### config.mk
export PLATFORM = asap7
export DESIGN_NAME = comp_status_reporter
export DESIGN_NICKNAME = d
export VERILOG_FILES = /design/src/rtl/comp_status_reporter.sv
export SDC_FILE = /design/constraint.sdc
export NUM_CORES = 1
export LEC_CHECK = 0
export BUFFER_PORTS_ARGS = -buffer_cell BUFx2_ASAP7_75t_R
export CORE_AREA = 1 1 8.4 8.6
export CORNER = BC
export CTS_CLUSTER_SIZE = 8
export DETAILED_ROUTE_END_ITERATION = 10
export DIE_AREA = 0 0 9.4 9.6
export PLACE_DENSITY = 0.82
export SYNTH_ARGS = -nofsm -noshare
export SYNTH_HDL_FRONTEND = slang
export SYNTH_SLANG_ARGS = --single-unit
### constraint.sdc
# times in ps, capacitances in fF
create_clock -name clk -period 375 [get_ports clk]
set_input_delay 56.25 -clock clk [delete_from_list [all_inputs] [get_ports clk]]
set_output_delay 56.25 -clock clk [all_outputs]
set_load 10 [all_outputs]
### src/rtl/comp_status_reporter.sv
// Comparator-side status reporter: buffers {task, collision} results and replays them to the CSR block
// over a four-phase write/ack handshake. Optional ack watchdog enabled by `define COMP_STATUS_TIMEOUT_EN.
module comp_status_reporter #(
  parameter int KEY_WIDTH      = 4,
  parameter int FIFO_DEPTH     = 4,
  parameter int TIMEOUT_CYCLES = 64
) (
  input  logic                          clk,
  input  logic                          reset,
  input  logic                          result_valid,
  output logic                          result_ready,
  input  logic [KEY_WIDTH-1:0]          result_task,
  input  logic                          result_collision,
  output logic                          comp_status_write,
  input  logic                          comp_status_ack,
  output logic [KEY_WIDTH-1:0]          comp_current_task,
  output logic                          comp_collision_detected,
  output logic [$clog2(FIFO_DEPTH):0]   fifo_count,
  output logic [7:0]                    drop_count,
  input  logic                          sticky_clear,
  output logic                          timeout_err
);

  localparam int PTR_W = $clog2(FIFO_DEPTH);
  localparam int CNT_W = PTR_W + 1;

  typedef struct packed {
    logic [KEY_WIDTH-1:0] key;
    logic                 collision;
  } entry_t;

  typedef enum logic [1:0] {
    ST_IDLE,
    ST_REQ,
    ST_WAIT_LOW
  } state_t;

  entry_t               mem_q [FIFO_DEPTH];
  logic [PTR_W-1:0]     wr_ptr_q, rd_ptr_q;
  logic [CNT_W-1:0]     count_q, count_d;
  logic [7:0]           drop_q;
  state_t               state_q, state_d;
  logic                 write_q, write_d;
  logic [KEY_WIDTH-1:0] task_q, task_d;
  logic                 coll_q, coll_d;

  logic   full, push, pop, timeout_hit;
  entry_t head;

  assign full = (count_q == CNT_W'(FIFO_DEPTH));
  // A full FIFO refuses pushes even when the head retires in the same cycle.
  assign push = result_valid & ~full;
  assign head = mem_q[rd_ptr_q];

  // NOTE: storage needs no reset; the count/pointers alone decide which entries are valid.
  always_ff @(posedge clk) begin
    if (push) mem_q[wr_ptr_q] <= '{key: result_task, collision: result_collision};
  end

  always_comb begin
    count_d = count_q;
    case ({push, pop})
      2'b10:   count_d = count_q + 1'b1;
      2'b01:   count_d = count_q - 1'b1;
      default: count_d = count_q;
    endcase
  end

  // NOTE: all state registers use non-blocking assignment so every flop samples pre-edge values.
  always_ff @(posedge clk or negedge reset) begin
    if (!reset) begin
      wr_ptr_q <= '0;
      rd_ptr_q <= '0;
      count_q  <= '0;
      state_q  <= ST_IDLE;
      write_q  <= 1'b0;
      task_q   <= '0;
      coll_q   <= 1'b0;
    end else begin
      if (push) wr_ptr_q <= wr_ptr_q + 1'b1;
      if (pop)  rd_ptr_q <= rd_ptr_q + 1'b1;
      count_q <= count_d;
      state_q <= state_d;
      write_q <= write_d;
      task_q  <= task_d;
      coll_q  <= coll_d;
    end
  end

  // NOTE: every output of this block gets a default first, so no path can infer a latch.
  always_comb begin
    state_d = state_q;
    write_d = write_q;
    task_d  = task_q;
    coll_d  = coll_q;
    pop     = 1'b0;
    case (state_q)
      ST_IDLE: begin
        if (count_q != '0) begin
          state_d = ST_REQ;
          write_d = 1'b1;
          task_d  = head.key;
          coll_d  = head.collision;
        end
      end
      ST_REQ: begin
        if (comp_status_ack) begin
          pop     = 1'b1;
          write_d = 1'b0;
          task_d  = '0;
          coll_d  = 1'b0;
          state_d = ST_WAIT_LOW;
        end else if (timeout_hit) begin
          pop     = 1'b1;
          write_d = 1'b0;
          task_d  = '0;
          coll_d  = 1'b0;
          state_d = ST_IDLE;
        end
      end
      ST_WAIT_LOW: begin
        if (!comp_status_ack) state_d = ST_IDLE;
      end
      default: begin
        state_d = ST_IDLE;
        write_d = 1'b0;
        task_d  = '0;
        coll_d  = 1'b0;
      end
    endcase
  end

  always_ff @(posedge clk or negedge reset) begin
    if (!reset) begin
      drop_q <= '0;
    end else if (sticky_clear) begin
      drop_q <= '0;
    end else if (result_valid && full && drop_q != 8'hFF) begin
      drop_q <= drop_q + 1'b1;
    end
  end

`ifdef COMP_STATUS_TIMEOUT_EN
  localparam int TMR_W = (TIMEOUT_CYCLES > 1) ? $clog2(TIMEOUT_CYCLES) : 1;

  logic [TMR_W-1:0] timer_q;
  logic             timeout_err_q;

  // Timer reads 0 on the first REQ cycle, so the watchdog fires on the TIMEOUT_CYCLES-th cycle.
  assign timeout_hit = (state_q == ST_REQ) && !comp_status_ack &&
                       (timer_q == TMR_W'(TIMEOUT_CYCLES - 1));

  always_ff @(posedge clk or negedge reset) begin
    if (!reset) begin
      timer_q       <= '0;
      timeout_err_q <= 1'b0;
    end else begin
      timer_q <= (state_q == ST_REQ) ? timer_q + 1'b1 : '0;
      if (sticky_clear)     timeout_err_q <= 1'b0;
      else if (timeout_hit) timeout_err_q <= 1'b1;
    end
  end

  assign timeout_err = timeout_err_q;
`else
  assign timeout_hit = 1'b0;
  assign timeout_err = 1'b0;
`endif

  assign result_ready            = ~full;
  assign comp_status_write       = write_q;
  assign comp_current_task       = task_q;
  assign comp_collision_detected = coll_q;
  assign fifo_count              = count_q;
  assign drop_count              = drop_q;

endmodule

==> results of run 1 <==
[through the flow]
stage               setup WS, ps  std cells  utilization [%]
floorplan                    195        261                -
global placement             190        329             66.0
detailed placement           188        329             66.0
CTS                          145        337             67.2
global route                 136        337             67.2
finish                       145        337             67.2
[cell usage after synthesis, drive strengths merged]
cell,number
INV,40
AO21,32
DFFASRHQN,23
DFFHQN,20
AND3,18
OA211,17
NAND2,14
BUF,13
NOR2,13
OA21,7
XNOR2,7
AND2,5
OR4,5
OR3,4
AND4,2
AND5,2
AOI21,2
NOR3,2
OR2,2
OR5,2
AO22,1
AO32,1
AOI211,1
AOI221,1
OA31,1
OAI21,1
TIEHI,1
TIELO,1
XOR2,1
[flip-flops by register name (all words and copies together), names as in the netlist]
name / count
mem_q: 20
drop_count: 8
comp_current_task: 4
fifo_count: 3
rd_ptr_q: 2
state_q: 2
wr_ptr_q: 2
comp_collision_detected: 1
comp_status_write: 1
[where the power goes]
group | switching [W] | total [W] | internal (W)
registers | 0.0000775 | 0.000355 | 0.000278
logic | 0.000222 | 0.000429 | 0.000207
clock network | 0.0000585 | 0.0000861 | 0.0000276
total | 0.000358 | 0.000870 | 0.000512
[critical path, delay by kind of cell, from the launching register on]
kind / cells / cell delay, ps
buf+inv: 2 / 50
flops: 1 / 69
simple gates: 1 / 14
[worst min path at each step]
stage | start | endpoint | slack, ps | cells after the start
after detailed placement | drop_count[7]$_DFFE_PN0P_ | drop_count[7]$_DFFE_PN0P_ | 42 | 1
after global placement | drop_count[7]$_DFFE_PN0P_ | drop_count[7]$_DFFE_PN0P_ | 42 | 1
after global routing | sticky_clear | drop_count[3]$_DFFE_PN0P_ | 19 | 2
final | reset | fifo_count[0]$_DFFE_PN0P_ | 21 | 1
after floorplan | reset | comp_collision_detected$_DFFE_PN0P_ | 39 | 0
after CTS | sticky_clear | drop_count[3]$_DFFE_PN0P_ | 21 | 2
[kinds of logic (layout without fill, tap and decap cells)]
kind of cell,Yosys count,after routing,share of synthesized area [%]
compound gates,64,64,21.0
xor+xnor,8,8,4.02
buf+inv,53,75,8.82
flops,43,43,45.6
simple gates,69,69,20.3
other cells,2,24,0.274
[layout make-up]
type / instances / area, µm² / share of cell area, %
clock buffers: 6 / 0.481 / 1.34
clock inverters: 2 / 0.146 / 0.405
well taps: 54 / 1.57 / 4.38
multi-input cells: 141 / 14.4 / 40.1
flip-flops and latches: 43 / 14.6 / 40.5
inverters: 40 / 1.76 / 4.90
tie cells: 24 / 1.05 / 2.92
repair buffers: 27 / 1.97 / 5.47
[metal layers]
metal	up-vias	share of wire, %	GRT usage, %
M7	-	0	0
M6	0	0	0
M5	0	3.2	2.43
M4	18	10	3.15
M3	116	46	14.1
M2	1168	40	17.2
M1	861	-	-
==> qor.csv, run 1 <==
metric,value,unit
status,completed,
first-pass GRT wire length,863,µm
RSZ-0062 raised after global routing,false,
vias,2163,
"commonest cells after routing, fill and taps aside","INVx1 (39), AO21x1 (32), BUFx2 (32), DFFASRHQNx1 (23), TIEHIx1 (23)",
Least-Margin Pin Slew,130,ps
post-DR wirelength/cell,1.50,µm
routed length on M3,234,µm
chip height,9.60,µm
Post-Route WL,507,µm
Yosys cell types,34,
worst r2r src,drop_count[1]$_DFFE_PN0P_,
VDD IR max,4810,µV
register bit total from synthesis,43,
crit-path max FO,10,
"commonest non-fill, non-tap cell in the layout",INVx1,
gpl congestion,0.549,
# DRC,0,
Fill cells,313,
fin. max-slew vios,0,
largest net degree at the start of global routing,24,
core area,53.5,µm²
CP required,319,ps
yosys warns,1,
# setup viols final,0,
sum of negative setup slack,0,ps
area growth from synthesis to layout,12.8,%
Critical Path End,result_ready,
Finished Cell Area,36.0,µm²
Maximum Capacitance Violations,0,
final hold vios,0,
Post-Syn Instances,239,
I/O Pins,29,
Slew HR,59.3,%
"Slowest-stage cell, CP",DFFASRHQNx1,
Tcrit/Tclk final,61.4,%
crit-path cells,INVx2 -> NAND2x1 -> BUFx2,
share of post-route cells with drive strength above 1,27.6,%
GRT Overall Usage,7.49,%
clock period minus final worst setup slack,230,ps
Starting DRT DRC Count,69,
CTS tree,done,
Post-DP HPWL,370,µm
total power,0.000870,W
row count,27,
"Seq/Total Area, Yosys",45.6,%
insertion delay to the later sink of the worst-skew pair,41,ps
Final nets,292,
Vias/cell,6.42,
worst reg-to-reg setup slack,185,ps
RR Endpoint,drop_count[0]$_DFFE_PN0P_,
Horiz. Die Dim,9.40,µm
depth of the CTS H-tree,2,
"Setup Fix Bufs, Post-CTS",0,
"Remaining Overflow, GRT",0,
CP Launch Point,fifo_count[2]$_DFFE_PN0P_,
fmax,4340,MHz
drt pass-1 iters,3,
Routed Antenna Nets,0,
buffers added on ports,27,
hold_ws,21.1,ps
vias in the first global route,1980,
Area contributors post-synth,"DFFASRHQNx1 (27%), DFFHQNx1 (18%), AO21x1 (8.8%), OA211x2 (6.2%), INVx1 (5.3%)",
power density cells,24200,nW/µm²
ANT cells,0,
"area leader, netlist",DFFASRHQNx1,
crit-path max cell delay,69,ps
Pleak,18.3,nW
Clock Skew,3.94,ps
Post-Synthesis Cell Area,31.9,µm²
CTS Sinks,43,
CTS Buf Count,5,
clock-pin slew on the worst setup and hold paths,29,ps
area of the die,90.2,µm²
Placed Area,35.3,µm²
type of the worst min-delay path,input port to async pin,
Post-CTS Hold Fix Bufs,0,
CTS Buffer Depth,2,
WP data arrival,174,ps
startpoint types,register,
CP Capture Type,primary output,
CTS resizes,0,
Mean Syn Cell Area,0.133,µm²
Synth top area share,27.3,%
M2 Routed Length,203,µm
kind of critical path,register to primary output,
Worst R2R Path Depth,4,
M4 WL post-DR,53,µm
starting density of the core,59.6,%
clock root buffer,BUFx2,
(Power assumes the default switching activity.)
==> run 2: changes to the inputs <==
--- a/config.mk
+++ b/config.mk
@@ -6,12 +6,12 @@
 export NUM_CORES = 1
 export LEC_CHECK = 0
 export BUFFER_PORTS_ARGS = -buffer_cell BUFx2_ASAP7_75t_R
-export CORE_AREA = 1 1 8.4 8.6
+export CORE_AREA = 1 1 8.6 8.8
 export CORNER = BC
 export CTS_CLUSTER_SIZE = 8
 export DETAILED_ROUTE_END_ITERATION = 10
-export DIE_AREA = 0 0 9.4 9.6
-export PLACE_DENSITY = 0.82
+export DIE_AREA = 0 0 9.6 9.8
+export PLACE_DENSITY = 0.78
 export SYNTH_ARGS = -nofsm -noshare
 export SYNTH_HDL_FRONTEND = slang
 export SYNTH_SLANG_ARGS = --single-unit
==> constraint.sdc (replaced) <==
# times in ps, capacitances in fF
create_clock -name clk -period 215 [get_ports clk]
set_input_delay 32.25 -clock clk [delete_from_list [all_inputs] [get_ports clk]]
set_output_delay 32.25 -clock clk [all_outputs]
set_load 10 [all_outputs]
==> run 2 against run 1 <==
Cell count is 2.1% higher. Critical path depth stayed put. Final area is 1.7% higher. Non-clock buffer count is 5 higher. Sequential cell count stayed put. Global-route usage is 0.37 points lower. Combinational power is 82% higher. Worst setup slack worse by 140 ps. Register-to-register slack worse by 160 ps. Clock-buffer cell count stayed put. Via count is 0.92% higher. Total power is 78% higher. Largest cell class unchanged.
==> qor.csv, run 2 (same netlist as run 1, synthesis figures left out) <==
metric,value,unit
Post-Route WL,518,µm
Least-Margin Pin Slew,75.8,ps
Slew HR,76.3,%
Largest register FFs,20,
"Remaining Overflow, GRT",0,
total power,0.00155,W
drt pass-1 iters,4,
sum of negative setup slack,0,ps
CTS tree,done,
area growth from synthesis to layout,14.7,%
Horiz. Die Dim,9.60,µm
Maximum Capacitance Violations,0,
Post-CTS Hold Fix Bufs,2,
Post-DP HPWL,385,µm
CTS Sinks,43,
clock period minus final worst setup slack,208,ps
I/O Pins,29,
fmax,4810,MHz
Clock Skew,3.51,ps
CP top delay family,flip-flops,
insertion delay to the later sink of the worst-skew pair,41,ps
ANT cells,0,
M2 Routed Length,205,µm
CTS resizes,0,
final hold vios,0,
routed length on M3,241,µm
startpoint types,register,
status,completed,
Hold Path Stages,2,
row count,28,
kind of critical path,register to primary output,
Routed Antenna Nets,0,
crit-path max FO,10,
VDD IR max,6970,µV
RSZ-0062 raised after global routing,false,
worst reg-to-reg setup slack,27,ps
"Core Util, Final",64.0,%
clock-pin slew on the worst setup and hold paths,30,ps
vias,2183,
Pleak,18.8,nW
CTS Buffer Depth,2,
crit-path cells,INVx2 -> NAND2x1 -> BUFx2,
CTS Buf Count,5,
CP required,183,ps
crit-path max cell delay,69,ps
# DRC,0,
fin. max-slew vios,0,
buffers and inverters on the worst path,2,
largest net degree at the start of global routing,24,
"commonest non-fill, non-tap cell in the layout",INVx1,
Vias/cell,6.35,
buffers added on ports,27,
first-pass GRT wire length,866,µm
CP Depth,3,
area of the die,94.1,µm²
gpl congestion,0.536,
Worst R2R Path Depth,4,
CP Capture Type,primary output,
Tcrit/Tclk final,96.7,%
WP data arrival,176,ps
Starting DRT DRC Count,44,
worst r2r src,drop_count[2]$_DFFE_PN0P_,
"Slowest-stage cell, CP",DFFASRHQNx1,
"commonest cells after routing, fill and taps aside","INVx1 (39), BUFx2 (34), AO21x1 (32), DFFASRHQNx1 (23), TIEHIx1 (23)",
"Setup Fix Bufs, Post-CTS",0,
clock root buffer,BUFx2,
vias in the first global route,1935,
depth of the CTS H-tree,2,
top routing layer in use,M5,
starting density of the core,55.8,%
power density cells,42400,nW/µm²
GRT Overall Usage,7.12,%
Final nets,297,
Reg with most FFs,mem_q,
share of post-route cells with drive strength above 1,28.8,%
type of the worst min-delay path,input port to register,
RR Endpoint,drop_count[0]$_DFFE_PN0P_,
post-DR wirelength/cell,1.51,µm
hold_sp,result_task[1],
Hold Path End,mem_q[0][2]$_DFFE_PP_,
core area,57.2,µm²
M4 WL post-DR,51,µm
chip height,9.80,µm
# setup viols final,0,
run 2: cell types whose count changed in the layout (fill, tap and decap cells not counted), sizes merged:
cell / change
BUF: +5
run 2: routing by layer:
| metal | up-vias | GRT usage, % |
|---|---|---|
| M1 | 871 | - |
| M2 | 1167 | 17.6 |
| M3 | 118 | 12.6 |
| M4 | 27 | 2.60 |
| M5 | 0 | 2.50 |
| M6 | 0 | 0 |
| M7 | - | 0 |
run 2: how the worst max path moves through the flow:
stage | from | to | slack, ps
after detailed placement | drop_count[2]$_DFFE_PN0P_ | drop_count[0]$_DFFE_PN0P_ | 30
after floorplan | drop_count[1]$_DFFE_PN0P_ | drop_count[2]$_DFFE_PN0P_ | 37
final | fifo_count[2]$_DFFE_PN0P_ | result_ready | 7
after global routing | fifo_count[2]$_DFFE_PN0P_ | result_ready | 2
after global placement | drop_count[2]$_DFFE_PN0P_ | drop_count[0]$_DFFE_PN0P_ | 32
after CTS | fifo_count[2]$_DFFE_PN0P_ | result_ready | 7
run 2: final cells by class:
cell class,count,area (µm²)
Clock buffer,6,0.598
Sequential cell,43,14.6
Multi-Input combinational cell,141,14.4
Clock inverter,2,0.175
Fill cell,322,20.6
Tap cell,56,1.63
Inverter,40,1.76
Tie cell,24,1.05
Timing Repair Buffer,32,2.38
run 2: per-stage QoR:
step	setup slack, ps	instance area (µm²)	hold slack [ps]	instances
2_1_floorplan	36.9	32.8	15.3	261
3_3_place_gp	31.8	35.7	41.2	334
3_5_place_dp	30.2	35.7	41.9	334
5_1_grt	1.63	36.6	3.76	344
4_1_cts	7.23	36.6	5.31	344
6_report	7.18	36.6	5.75	344
run 2: power breakdown:
| group | switching, W | total (W) | leakage [nW] | internal, W |
|---|---|---|---|---|
| clock network | 0.000106 | 0.000176 | 0.576 | 0.0000703 |
| registers | 0.000111 | 0.000596 | 5.65 | 0.000485 |
| logic | 0.000414 | 0.000779 | 12.6 | 0.000365 |
==> run 3: changes to the inputs <==
--- a/config.mk
+++ b/config.mk
@@ -6,12 +6,12 @@
 export NUM_CORES = 1
 export LEC_CHECK = 0
 export BUFFER_PORTS_ARGS = -buffer_cell BUFx2_ASAP7_75t_R
-export CORE_AREA = 1 1 8.6 8.8
+export CORE_AREA = 1 1 9 9.2
 export CORNER = BC
 export CTS_CLUSTER_SIZE = 8
 export DETAILED_ROUTE_END_ITERATION = 10
-export DIE_AREA = 0 0 9.6 9.8
-export PLACE_DENSITY = 0.78
+export DIE_AREA = 0 0 10 10.2
+export PLACE_DENSITY = 0.75
 export SYNTH_ARGS = -nofsm -noshare
 export SYNTH_HDL_FRONTEND = slang
 export SYNTH_SLANG_ARGS = --single-unit
==> constraint.sdc (replaced) <==
# times in ps, capacitances in fF
create_clock -name clk -period 180 [get_ports clk]
set_input_delay 27 -clock clk [delete_from_list [all_inputs] [get_ports clk]]
set_output_delay 27 -clock clk [all_outputs]
set_load 10 [all_outputs]
==> run 3 against run 2 <==
Total power up 24%. Register-to-register slack worse by 23 ps. Via count grew 2.2%. Die area up 8.4%. Sequential power up 13%. Final area increased by 4.5%. Highest routed layer unchanged. Largest cell class unchanged. Clock-buffer cell count up 1. Worst setup slack got worse by 2.8 ps. Global-route usage shrank 0.30 points.
==> qor.csv, run 3 (same netlist as run 1, synthesis figures left out) <==
metric,value,unit
"commonest non-fill, non-tap cell in the layout",INVx1,
M4 WL post-DR,42,µm
Reg with most FFs,mem_q,
final hold vios,0,
vias in the first global route,2087,
"Core Util, Final",59.5,%
first-pass GRT wire length,908,µm
Worst R2R Path Depth,4,
Least-Margin Pin Slew,75.4,ps
CTS tree,done,
GRT Overall Usage,6.83,%
area growth from synthesis to layout,19.9,%
insertion delay to the later sink of the worst-skew pair,41,ps
buffers added on ports,27,
VDD IR max,8420,µV
CP required,221,ps
routed length on M3,247,µm
share of post-route cells with drive strength above 1,32.9,%
Starting DRT DRC Count,36,
"commonest cells after routing, fill and taps aside","INVx1 (38), BUFx2 (34), AO21x1 (32), DFFASRHQNx1 (23), TIEHIx1 (23)",
worst reg-to-reg setup slack,4,ps
Post-DP HPWL,403,µm
post-DR wirelength/cell,1.46,µm
Routed Antenna Nets,0,
largest net degree at the start of global routing,24,
starting density of the core,49.6,%
# DRC,0,
Post-Route WL,532,µm
ANT cells,0,
Slew HR,76.4,%
Placed Cells,346,
Pleak,20.6,nW
total power,0.00192,W
clock root buffer,BUFx2,
"Remaining Overflow, GRT",0,
type of the worst min-delay path,input port to register,
fin. max-slew vios,0,
clock period minus final worst setup slack,176,ps
crit-path max FO,5,
I/O Pins,29,
sum of negative setup slack,0,ps
chip height,10.2,µm
Largest register FFs,20,
core area,64.3,µm²
Horiz. Die Dim,10,µm
CTS Sinks,43,
crit-path max cell delay,57,ps
Final nets,313,
# setup viols final,0,
drt pass-1 iters,3,
CP Capture Type,register,
Clock Skew,4.19,ps
Critical Path End,drop_count[6]$_DFFE_PN0P_,
WP data arrival,217,ps
Maximum Capacitance Violations,0,
Fill cells,365,
area of the die,102,µm²
"Slowest-stage cell, CP",DFFASRHQNx1,
depth of the CTS H-tree,2,
status,completed,
CTS Buffer Depth,2,
fmax,5700,MHz
Tcrit/Tclk final,97.5,%
worst r2r src,drop_count[2]$_DFFE_PN0P_,
CP Launch Point,drop_count[2]$_DFFE_PN0P_,
clock-pin slew on the worst setup and hold paths,30,ps
Vias/cell,6.13,
crit-path cells,OR5x1 -> BUFx3 -> OR4x1 -> OA211x2,
RR Endpoint,drop_count[6]$_DFFE_PN0P_,
startpoint types,register,
vias,2232,
power density cells,50200,nW/µm²
RSZ-0062 raised after global routing,false,
gpl congestion,0.593,
M2 Routed Length,219,µm
row count,30,
Non-Filler Instances,364,
kind of critical path,register to register,
CTS Buf Count,5,
[run 3: how the worst min path moves through the flow]
| stage | start | end | slack (ps) | cells past startpoint |
|---|---|---|---|---|
| 2_1_floorplan | reset | comp_collision_detected$_DFFE_PN0P_ | 10 | 0 |
| 3_3_place_gp | sticky_clear | drop_count[7]$_DFFE_PN0P_ | 38 | 2 |
| 3_5_place_dp | sticky_clear | drop_count[7]$_DFFE_PN0P_ | 38 | 2 |
| 4_1_cts | result_task[3] | mem_q[0][4]$_DFFE_PP_ | 0.6 | 2 |
| 5_1_grt | result_task[3] | mem_q[0][4]$_DFFE_PP_ | 0.5 | 2 |
| 6_report | result_task[3] | mem_q[0][4]$_DFFE_PP_ | 1 | 2 |
[run 3: area by class of cell]
cell class | instances | area, µm² | share of cell area [%]
Inverter | 40 | 1.78 | 4.65
Timing Repair Buffer | 48 | 3.85 | 10.1
Clock inverter | 1 | 0.0875 | 0.229
Clock buffer | 7 | 0.671 | 1.75
Tie cell | 24 | 1.05 | 2.75
Sequential cell | 43 | 14.6 | 38.1
Multi-Input combinational cell | 141 | 14.5 | 37.9
Tap cell | 60 | 1.75 | 4.58
[run 3: report_power, final]
part	internal (W)	switching (W)	total (W)	leakage, nW
clock network	0.0000862	0.000119	0.000205	0.554
logic	0.000494	0.000550	0.00104	14.4
registers	0.000579	0.0000925	0.000671	5.65
total	0.00116	0.000762	0.00192	20.6
[run 3: routing by layer]
| layer | share of wire (%) | global-route usage, % |
|---|---|---|
| M7 | 0 | 0 |
| M6 | 0 | 0 |
| M5 | 4.1 | 2.53 |
| M4 | 7.9 | 1.80 |
| M3 | 46 | 13.4 |
| M2 | 41 | 15.6 |
[run 3: repair_timing]
| action | 4_1_cts | 5_1_grt |
|---|---|---|
| gates resized for setup | 1 | 6 |
| hold buffers | 2 | 2 |
| setup buffers | 3 | 3 |
| endpoints found under the hold margin | 26 | 3 |
| setup endpoints to repair | 2 | 4 |
[run 3: metrics by stage]
step / setup slack [ps] / area, µm² / hold WS [ps]
after detailed placement: 6.63 / 36.5 / 38.5
after global routing: 0.416 / 38.2 / 0.454
after CTS: 0.133 / 37.7 / 0.594
after floorplan: 1.87 / 32.8 / 10.1
after global placement: 7.94 / 36.5 / 38.4
final: 4.42 / 38.2 / 1.49
[run 3: critical path, delay by kind of cell, from the launching register on]
kind	cells	cell delay (ps)
AND/OR/NAND/NOR	2	74
buffers and inverters	1	20
flip-flops	1	57
AO/OA/AOI/OAI	1	24
